<file path="src/rtl/edge_event_monitor.sv">
// Multi-channel edge-event monitor with per-channel saturating counters,
// sticky/saturation flags and a count-down waiter that raises done after N events.
module edge_event_monitor #(
    parameter int NCH   = 4,
    parameter int CNT_W = 8
) (
    input  logic                 clk,
    input  logic                 rst,
    input  logic [NCH-1:0]       sig_in,
    input  logic [2*NCH-1:0]     mode,
    input  logic                 clear,
    input  logic                 arm,
    input  logic [NCH-1:0]       arm_mask,
    input  logic [CNT_W-1:0]     arm_target,
    output logic [NCH-1:0]       evt_pulse,
    output logic [NCH*CNT_W-1:0] evt_count,
    output logic [NCH-1:0]       evt_sticky,
    output logic [NCH-1:0]       cnt_sat,
    output logic                 busy,
    output logic                 done
);

    localparam int HW = $clog2(NCH + 1);
    localparam int CW = CNT_W + HW;
    localparam logic [CNT_W-1:0] CMAX = '1;

    typedef enum logic [1:0] {IDLE, WAIT, DONE} state_t;

    logic [NCH-1:0]   prev;
    logic [NCH-1:0]   match;
    logic [CNT_W-1:0] cnt [NCH];

    state_t           state, state_nxt;
    logic [CNT_W-1:0] remaining, remaining_nxt;
    logic [NCH-1:0]   mask, mask_nxt;
    logic [HW-1:0]    hits;

    // Detection uses the current mode, so a mode change affects this cycle's edge.
    always_comb begin
        match = '0;
        for (int i = 0; i < NCH; i++) begin
            case (mode[2*i +: 2])
                2'b01:   match[i] = sig_in[i] & ~prev[i];
                2'b10:   match[i] = ~sig_in[i] & prev[i];
                2'b11:   match[i] = sig_in[i] ^ prev[i];
                default: match[i] = 1'b0;
            endcase
        end
    end

    // prev follows sig_in in reset too, so releasing reset never fakes an edge.
    always_ff @(posedge clk) begin
        prev <= sig_in;
    end

    always_ff @(posedge clk) begin
        if (rst) begin
            evt_pulse <= '0;
        end else begin
            evt_pulse <= match;
        end
    end

    // clear takes priority over a coincident match; the pulse above still fires.
    always_ff @(posedge clk) begin
        for (int i = 0; i < NCH; i++) begin
            if (rst || clear) begin
                cnt[i]        <= '0;
                evt_sticky[i] <= 1'b0;
                cnt_sat[i]    <= 1'b0;
            end else if (match[i]) begin
                evt_sticky[i] <= 1'b1;
                if (cnt[i] == CMAX) begin
                    cnt_sat[i] <= 1'b1;
                end else begin
                    cnt[i]     <= cnt[i] + 1'b1;
                    cnt_sat[i] <= (cnt[i] == CMAX - 1'b1);
                end
            end
        end
    end

    always_comb begin
        for (int i = 0; i < NCH; i++) begin
            evt_count[i*CNT_W +: CNT_W] = cnt[i];
        end
    end

    always_comb begin
        hits = '0;
        for (int i = 0; i < NCH; i++) begin
            hits = hits + HW'(match[i] & mask[i]);
        end
    end

    // Arm restarts from any state; matches on the arm cycle are not counted.
    always_comb begin
        state_nxt     = state;
        remaining_nxt = remaining;
        mask_nxt      = mask;
        if (arm) begin
            mask_nxt      = arm_mask;
            remaining_nxt = arm_target;
            state_nxt     = (arm_target == '0) ? DONE : WAIT;
        end else if (state == WAIT) begin
            if (CW'(hits) >= CW'(remaining)) begin
                state_nxt     = DONE;
                remaining_nxt = '0;
            end else begin
                remaining_nxt = remaining - CNT_W'(hits);
            end
        end
    end

    always_ff @(posedge clk) begin
        if (rst) begin
            state     <= IDLE;
            remaining <= '0;
            mask      <= '0;
            busy      <= 1'b0;
            done      <= 1'b0;
        end else begin
            state     <= state_nxt;
            remaining <= remaining_nxt;
            mask      <= mask_nxt;
            busy      <= (state_nxt == WAIT);
            done      <= (state_nxt == DONE);
        end
    end

endmodule

</file>
<file path="config.mk">
export PLATFORM = asap7
export DESIGN_NAME = edge_event_monitor
export DESIGN_NICKNAME = d
export VERILOG_FILES = /design/src/rtl/edge_event_monitor.sv
export SDC_FILE = /design/constraint.sdc
export NUM_CORES = 1
export LEC_CHECK = 0
export BUFFER_PORTS_ARGS = -buffer_cell BUFx2_ASAP7_75t_R
export CELL_PAD_IN_SITES_DETAIL_PLACEMENT = 0
export CELL_PAD_IN_SITES_GLOBAL_PLACEMENT = 2
export CORE_MARGIN = 1
export CORE_UTILIZATION = 35
export CORNER = TC
export CTS_CLUSTER_DIAMETER = 25
export DETAILED_ROUTE_END_ITERATION = 8
export PLACE_DENSITY_LB_ADDON = 0.12
export SETUP_SLACK_MARGIN = 5.0
export SYNTH_ARGS = -nofsm -noshare
export SYNTH_HDL_FRONTEND = slang
export SYNTH_SLANG_ARGS = --single-unit
</file>
<file path="constraint.sdc">
# times in ps, capacitances in fF
create_clock -name clk -period 660 [get_ports clk]
set_clock_uncertainty 20 [all_clocks]
set_input_delay 99 -clock clk [delete_from_list [all_inputs] [get_ports clk]]
set_output_delay 99 -clock clk [all_outputs]
set_load 0.5 [all_outputs]
</file>
# Word level (Yosys, flattened, before mapping)
# Memory sizes are Yosys's and may differ from the RTL's.
# Index checks and enable logic that the tools add are counted.
# Widths: inputs -> output; s select.
[classes] n_eq_ne=23 bitwise=28 addsub=8 magnitude_cmp=1 n_mux=37 reduce_logical=3
[ops] operator="$eq 8x8->1 const B" count=8
[ops] operator="$mux 8" count=7
[ops] operator="$add 8x1->8 const B" count=4
[ops] operator="$mux 1" count=22
[ops] operator="$eq 2x2->1 const B" count=9
[ops] operator="$and 1x1->1" count=12
[ops] operator="$eq 2x1->1 const B" count=6
[ops] operator="$pmux 1 s3" count=4
[ops] operator="$ge 3x8->1" count=1
[ops] operator="$logic_not 8->1" count=1
[ops] operator="$mux 2" count=4
[ops] operator="$not 1->1" count=8
[ops] operator="$sub 8x3->8" count=1
[ops] operator="$or 1x1->1" count=4
[ops] operator="$xor 1x1->1" count=4
[ops] operator="$add 2x1->3" count=1
[ops] operator="$add 3x1->3" count=1
[ops] operator="$add 1x1->2" count=1
[ops] operator="$reduce_bool 2->1" count=1
[ops] operator="$logic_or 1x1->1" count=1
[totals] output_inout_bits=46 in_bits=28 ff_bits=32 mem_count=1 mem_bits_rw=32
[memory_table] memory="cnt" depth=4 word_bits=8 rd=4 rd_clocked_by_memory_dff=0 wr=4 line_no="31" text="logic [CNT_W-1:0] cnt [NCH];"

# Longest topological paths before layout
# Gate-level depths: netlist (run 1).
[logic_depth] depth_word=12 depth_mapped=14 depth_no_buf=12

# Least setup slack after synthesis (run 1)
# OpenSTA, ideal clock, no wires.
[synth_path] path_type="input port to flip-flop" startpoint="input port mode[0]" endpoint="register state[1]" required_ps=622.3 slack_ps=105.8 path_stages=14 n_path_buf=3 setup_ps=17.7 arrival_ps=516.5 cell_sequence="AND3x1 AOI21x1 OR2x2 FAx1 BUFx2 OR3x1 AO21x1 FAx1 AO21x1 BUFx3 AO21x1 BUFx6f AND3x1 OA21x2"
[synth_between] elab_chain_cells=10 word_cells_on_any_way=12 cone_classes="add/sub: 3; order compare: 1; eq/ne: 3; mux: 4; bitwise: 1"
[synth_rtl] item="start, declared" line_no="10" text="input logic [2*NCH-1:0] mode,"
[synth_rtl] item="$eq 2x2->1 / $eq 2x1->1 (equally long branches)" line_no="42" text="case (mode[2*i +: 2])"
[synth_rtl] item="$pmux 1 s3 *" line_no="42"
[synth_rtl] item="$and 1x1->1 *" line_no="92" text="hits = hits + HW'(match[i] & mask[i]);"
[synth_rtl] item="$add 1x1->2 *" line_no="92"
[synth_rtl] item="$add 2x1->3 *" line_no="92"
[synth_rtl] item="$add 3x1->3 *" line_no="92"
[synth_rtl] item="$ge 3x8->1 *" line_no="106" text="if (CW'(hits) >= CW'(remaining)) begin"
[synth_rtl] item="$mux 2 *" line_no="106"
[synth_rtl] item="$mux 2 *" line_no="105" text="end else if (state == WAIT) begin"
[synth_rtl] item="$mux 2 *" line_no="101" text="if (arm) begin"
[synth_rtl] item="end signal, assigned" line_no="123" text="state <= state_nxt;"
[synth_rtl] item="end, declared" line_no="33" text="state_t state, state_nxt;"
# Mark *: on every way between the ends. The rest lies on a longest branch, timed or not.
# A chain may end at the register's enable or synchronous reset.

# Worst setup path in the final report (run 1)
[layout_path] startpoint="register prev[3]" endpoint="register state[1]"
[layout_between] elab_chain_cells=9 word_cells_on_any_way=11 cone_classes="add/sub: 1; order compare: 1; mux: 4; bitwise: 5"
[layout_rtl] item="start, declared" line_no="29" text="logic [NCH-1:0] prev;"
[layout_rtl] item="start signal, assigned" line_no="53" text="prev <= sig_in;"
[layout_rtl] item="$not 1->1" line_no="43" text="2'b01: match[i] = sig_in[i] & ~prev[i];"
[layout_rtl] item="$and 1x1->1" line_no="43"
[layout_rtl] item="$pmux 1 s3 *" line_no="42"
[layout_rtl] item="$and 1x1->1 *" line_no="92"
[layout_rtl] item="$add 3x1->3 *" line_no="92"
[layout_rtl] item="$ge 3x8->1 *" line_no="106"
[layout_rtl] item="$mux 2 *" line_no="106"
[layout_rtl] item="$mux 2 *" line_no="105"
[layout_rtl] item="$mux 2 *" line_no="101"
# Marks and branches as above.

==> results.py, run 1 <==
metrics = {
    "run_status": {
        "status": "finished clean",
    },
    "clock_network": {
        "htree_levels": 3,
        "cts-buffers-inserted": 9,
        "clock_latency_ps": 62,
        "clk_pin_slew_ps": 22,
        "clock_path_buffers": 2,
        "cts_setup_buffers": 0,
        "root_buffer": "BUFx4",
        "cts_hold_buf": 0,
        "ctsResizeCount": 0,
        "cts.sinks": 64,
        "cts_tree": "built",
    },
    "power_and_ir_drop": {
        "leakage_nw": 49.37,
        "power_density_mw_per_mm2": 4360,
        "clock_power_share_pct": 36.0,
        "combPwrFrac_pct": 13.8,
        "p_sw_mw": 0.06227,
        "p_seq_share_pct": 50.3,
        "peakVddDrop_uv": 1404,
        "intPower_mw": 0.1785,
        "switching_share_pct": 25.86,
    },
    "logic_synthesis": {
        "postSynthAreaPerCell_sq_um": 0.1277,
        "async_flop_share_pct": 0,
        "synth_nets": 396,
        "ys_warn_count": 1,
        "synth_area_leaders": "DFFHQNx1, INVx1, AOI21x1, XNOR2x2, AO21x1",
        "yosysTopAreaCellShare_pct": 40.04,
        "synth_seq_area_share_pct": 40.04,
        "syn_area_sq_um": 46.61,
        "synth_ff_type": "DFFHQNx1",
        "yosysUniqueCellTypes": 32,
        "synth.largest_area_cell": "DFFHQNx1",
        "syn_inst": 365,
        "synth-seq-cells": 64,
    },
    "global_routing": {
        "grt_usage_pct": 6.380,
        "grt-ovfl-total": 0,
        "grt_pass1_vias": 3175,
        "grt_pass1_wl_um": 1469,
        "grt_max_degree": 30,
    },
    "route": {
        "wl_um": 906,
        "via_count": 3287,
        "vias_per_cell": 6.237,
        "ant_nets": 0,
        "drt_iter0_markers": 95,
        "firstDrtPassIters": 3,
        "m4_length_um": 66,
        "drt-m2-wl_um": 381,
        "wire_per_inst_um": 1.719,
        "top_layer": "M5",
        "wl_m3_um": 411,
        "route.detailed.drc": 0,
    },
    "setup_path": {
        "crit_required_ps": 690,
        "critPathBufInv": 0,
        "crit_type": "register to register",
        "end_kind": "register",
        "cpMaxStageDelayCell": "FAx1",
        "r2r_start": "prev[3]",
        "critical-path-top-delay-family": "adder cells",
        "cp_data_arrival_time_ps": 615,
        "crit_top_cell": "AO21x1",
        "crit_path_cell_trace": "AND3x1 -> AOI21x1 -> OR2x2 -> FAx1 -> OR3x1 -> AO21x1 -> FAx1 -> AO21x1 -> AO21x1 -> AND3x1 -> OA21x2",
        "crit_path_start": "prev[3]",
        "critPathMaxFanout": 11,
        "cp_slowest_stage_delay_ps": 163,
        "cp-start-kind": "register",
    },
    "sta": {
        "tightest_slew_ps": 225.9,
        "timing_hold_violations_final": 0,
        "max_freq_mhz": 1711,
        "whs_ps": 20.26,
        "setup_viol": 0,
        "min_period_ps": 584.5,
        "tns_ps": 0,
        "slew_violations": 0,
        "relSlewSlack_pct": 29.40,
        "rsz0062_at_grt": "false",
        "period_share_pct": 88.56,
    },
    "final_layout": {
        "final_area_sq_um": 55.24,
        "layout_commonest_cell": "BUFx2",
        "synthToLayoutAreaGrowth_pct": 18.52,
        "drive_gt1_share_pct": 36.34,
        "antenna_cells": 0,
        "num-nets-final": 469,
        "most-common-layout-cells": "BUFx2, DFFHQNx1, INVx1, AO21x1",
    },
    "floorplan": {
        "die_area_sq_um": 183.3,
        "initial_core_util_pct": 35.74,
        "die_w_um": 13.54,
        "die_h_um": 13.54,
        "coreArea_sq_um": 130.4,
        "fp-row-count": 42,
        "io_pins": 74,
    },
    "job": {
        "maxCapViolCount": 0,
    },
    "min_path": {
        "min_path_type": "input pin to register",
        "holdCritStartpoint": "sig_in[2]",
    },
    "placement": {
        "gp_congestion": 0.5254,
        "io_buffers": 73,
        "dp_hpwl_um": 684.7,
        "place_area_sq_um": 53.46,
    },
}
==> synth_stat cells, types with 5 or more instances <==
library cell  instances
INVx1                58
OR3x1                13
OA21x2               14
BUFx2                11
AOI21x1              18
OR2x2                 9
AND2x2               16
AND4x1                5
OR4x1                14
AO221x1               5
NAND2x1              21
XNOR2x2              13
DFFHQNx1             64
OA211x2              12
NOR2x1               18
OAI21x1               5
AO21x1               23
AND3x1               21
==> worst reg2reg max path: cells and delay by family, from the launching register on <==
family / cells / stage delay [ps]
AO/OA/AOI/OAI: 5 / 143
adder cells (fa/ha/maj): 2 / 193
flip-flops: 1 / 58
AND/OR/NAND/NOR: 4 / 159
==> area by class of cell <==
type                       count  area, sq um
timing repair buffer          77        5.672
sequential                    64        18.66
inverter                      58        2.537
tap                           84        2.449
clock inverter                 1      0.07290
clock buffer                  15        1.706
fill                         700        75.19
multi-input combinational    228        24.14
==> path summary, 6_finish.rpt <==
path,slack (ps),to,depth (start not counted)
max,76,state[1],11
min,20,prev[2],1
max reg2reg,76,state[1],11
min reg2reg,34,evt_sticky[0],1
==> power groups by stage <==
stage	sequential [mW]	combinational, mW	clock [mW]
floorplan	0.125	0.0277	0
finish	0.121	0.0332	0.0866
global route	0.121	0.0352	0.0935
CTS	0.121	0.0335	0.0893
global placement	0.126	0.0335	0
detailed placement	0.126	0.0334	0
==> routing by layer <==
layer,up-vias,track usage (%)
M1,1370,-
M2,1719,14.23
M3,144,11.64
M4,54,2.363
M5,0,3.278
M6,0,0
M7,-,0
==> sequential cells by signal, indices dropped and copies added, names as in the netlist <==
| register | flops |
|---|---|
| prev | 4 |
| cnt_sat | 4 |
| evt_sticky | 4 |
| remaining | 8 |
| done | 1 |
| state | 2 |
| cnt | 32 |
| busy | 1 |
| evt_pulse | 4 |
| mask | 4 |
==> per-stage QoR <==
| stage | power, mW | utilization (%) | setup slack, ps | cells |
|---|---|---|---|---|
| 2_1_floorplan | 0.1527 | - | 105.8 | 365 |
| 3_3_place_gp | 0.1592 | 40.99 | 19.69 | 511 |
| 3_5_place_dp | 0.1590 | 40.99 | 12.41 | 511 |
| 4_1_cts | 0.2438 | 42.35 | 76.01 | 527 |
| 5_1_grt | 0.2498 | 42.35 | 51.63 | 527 |
| 6_report | 0.2408 | 42.35 | 75.53 | 527 |
==> logic make-up (layout without fill, tap and decap cells) <==
family / after synthesis / count (layout) / share of synthesized area (%)
buf+inv: 73 / 151 / 8.164
simple gates: 127 / 127 / 25.49
compound gates: 85 / 85 / 20.52
fa+ha+maj: 3 / 3 / 1.314
flops: 64 / 64 / 40.04
xor+xnor: 13 / 13 / 4.473
No activity file was read; power rests on OpenSTA's default activity.
==> run 2: changes to the inputs <==
- ABC_AREA: unset -> 1
==> run 2 against run 1 <==
Clock-buffer cell count is 1 lower. Die area is 0.84% higher. Routed wire length is 3.1% higher. Synthesized area is 1.0% higher. Fmax is 5.2% higher. Combinational power is 11% higher. Flip-flop and latch count stayed put. Non-clock buffer count is 2 lower. Design area is 2.0% higher.
==> results.py, run 2 <==
metrics = {
    "final_layout": {
        "num-nets-final": 499,
        "layout.cells.non_filler": 556,
        "utilization_pct": 42.99,
        "drive_gt1_share_pct": 30.72,
        "synthToLayoutAreaGrowth_pct": 19.67,
        "final_area_sq_um": 56.34,
        "top_regs": "cnt (32), remaining (8)",
        "largest_register_ffs": 32,
        "most-common-layout-cells": "INVx1, BUFx2, DFFHQNx1, NOR2x1, NAND2x1",
        "antenna_cells": 0,
        "layout_commonest_cell": "INVx1",
        "largest-register": "cnt",
    },
    "setup_path": {
        "r2r_cells": 18,
        "crit_required_ps": 690,
        "cp_data_arrival_time_ps": 586,
        "end_kind": "register",
        "crit_path_cell_trace": "OR3x1 -> INVx1 -> NOR2x1 -> INVx1 -> NAND2x1 -> FAx1 -> INVx1 -> NOR2x2 -> NAND2x1 -> NAND2x1 -> FAx1 -> AO21x1 -> INVx1 -> AOI21x1 -> AOI21x1 -> OAI21x1 -> NAND2x1 -> NOR2x2",
        "r2r_start": "prev[0]",
        "rr_endpoint": "done",
        "cp-start-kind": "register",
        "crit_type": "register to register",
        "cpMaxStageDelayCell": "FAx1",
        "critPathMaxFanout": 7,
        "r2r_slack_ps": 104,
        "cp_slowest_stage_delay_ps": 72,
    },
    "logic_synthesis": {
        "synth_area_leaders": "DFFHQNx1, INVx1, NOR2x1, OA21x2, NAND2x1",
        "syn_inst": 388,
        "yosys.area_share.adder_pct": 1.301,
        "synth-xor-area-share_pct": 1.703,
        "synth_ff_type": "DFFHQNx1",
        "syn_area_sq_um": 47.08,
        "ys_top_cells_by_count": "INVx1, DFFHQNx1, NOR2x1",
        "synth-simple-area-share_pct": 24.99,
        "synth_seq_area_share_pct": 39.64,
        "synth_nets": 419,
        "synth.largest_area_cell": "DFFHQNx1",
        "async_flop_share_pct": 0,
        "synth-seq-cells": 64,
        "synth_compound_area_share_pct": 22.58,
        "yosysUniqueCellTypes": 27,
        "yosysMostFrequentCell": "INVx1",
        "yosysTopAreaCellShare_pct": 39.64,
        "synth_comb_area_leader": "simple AND/OR/NAND/NOR gates",
        "postSynthAreaPerCell_sq_um": 0.1213,
        "ys_warn_count": 1,
    },
    "clock_network": {
        "clock_latency_ps": 62,
        "root_buffer": "BUFx4",
        "clk_pin_slew_ps": 21,
        "cts_hold_buf": 0,
        "cts_tree": "built",
        "cts_setup_buffers": 0,
        "htree_levels": 3,
        "cts-buffers-inserted": 9,
        "cts.sinks": 64,
        "ctsResizeCount": 0,
        "clock_path_buffers": 2,
    },
    "sta": {
        "tightest_slew_ps": 96.88,
        "setup_viol": 0,
        "fin_ws_ps": 104.4,
        "slew_violations": 0,
        "whs_ps": 19.12,
        "min_period_ps": 555.6,
        "max_freq_mhz": 1800,
        "timing_hold_violations_final": 0,
        "tns_ps": 0,
        "period_share_pct": 84.18,
        "relSlewSlack_pct": 69.73,
        "rsz0062_at_grt": "false",
    },
    "job": {
        "maxCapViolCount": 0,
    },
    "global_routing": {
        "top_usage_layer": "M2",
        "grt.m3_usage_pct": 11.31,
        "grt_util_m4_pct": 3.230,
        "grt_pass1_vias": 3230,
        "grt_max_degree": 28,
        "grt_pass1_wl_um": 1489,
        "grt-ovfl-total": 0,
        "grt_use_m2_pct": 14.67,
        "grt_usage_pct": 6.517,
    },
    "min_path": {
        "min_path_type": "input pin to register",
        "holdCritStartpoint": "sig_in[1]",
        "min_to": "prev[1]",
        "min_path_cells": 1,
    },
    "power_and_ir_drop": {
        "peakVddDrop_uv": 1018,
        "leakage_nw": 48.84,
        "report.power.total_mw": 0.2445,
        "power_density_mw_per_mm2": 4340,
    },
    "placement": {
        "post-place-cells": 541,
        "gp_congestion": 0.5391,
        "place_ws_ps": 34.47,
        "io_buffers": 73,
        "place_area_sq_um": 54.59,
        "dp_hpwl_um": 721.2,
    },
    "route": {
        "wire_per_inst_um": 1.680,
        "vias_per_cell": 6.079,
        "ant_nets": 0,
        "wl_um": 934,
        "via_count": 3380,
        "firstDrtPassIters": 4,
        "drt_iter0_markers": 41,
        "route.detailed.drc": 0,
    },
    "floorplan": {
        "die_area_sq_um": 184.9,
        "initial_core_util_pct": 35.93,
        "coreArea_sq_um": 131.0,
        "die_w_um": 13.60,
        "fp-row-count": 42,
        "io_pins": 74,
        "die_h_um": 13.60,
    },
    "run_status": {
        "status": "finished clean",
    },
}
[run 2: cell count changes in the layout (fill, tap and decap cells not counted), moves of 9 or more]
| cell | before | now |
|---|---|---|
| INVx1 | 58 | 91 |
| AO32x1 | 1 | 14 |
| OR2x2 | 9 | 0 |
| XNOR2x2 | 13 | 0 |
| OR4x1 | 14 | 5 |
[run 2: critical path: cells and delay by family, from the launching register on]
kind | cells | cell delay [ps]
and+or+nand+nor | 8 | 176
adders and majority gates | 2 | 102
DFF | 1 | 54
AOI/OAI and AO/OA | 4 | 104
buffers and inverters | 4 | 83
[run 2: power breakdown]
part / internal [mW] / leakage [nW] / switching [mW] / total (mW)
logic: 0.0153 / 32.5 / 0.0215 / 0.0368
registers: 0.118 / 14.2 / 0.00245 / 0.121
clock network: 0.0459 / 2.17 / 0.0411 / 0.0870
total: 0.179 / 48.8 / 0.0651 / 0.245
[run 2: layer usage]
metal  wire [um]  share of wire (%)  vias to the layer above
M7             0                  0                        -
M6             0                  0                        0
M5            41                4.4                        0
M4            77                8.2                       44
M3           406                 43                      141
M2           409                 44                     1777
M1             -                  -                     1418
[run 2: cell type report]
type	count	area, sq um
repair buffers	75	5.497
clock inverters	1	0.07290
clock buffers	14	1.677
inverters	94	4.170
multi-input cells	224	23.81
fillers	737	74.71
flip-flops and latches	64	18.66
well taps	84	2.449
[run 2: how the worst max path moves through the flow]
stage | from | endpoint
CTS | prev[0] | done
global route | prev[0] | done
detailed placement | sig_in[0] | done
finish | prev[0] | done
global placement | mode[1] | done
floorplan | mode[1] | done
[run 2: cell families (layout without fill, tap and decap cells)]
family | Yosys count | count (layout)
XOR/XNOR | 5 | 5
flip-flops | 64 | 64
adder cells (fa/ha/maj) | 3 | 3
buffers and inverters | 100 | 184
AO/OA/AOI/OAI | 97 | 97
AND/OR/NAND/NOR | 119 | 119
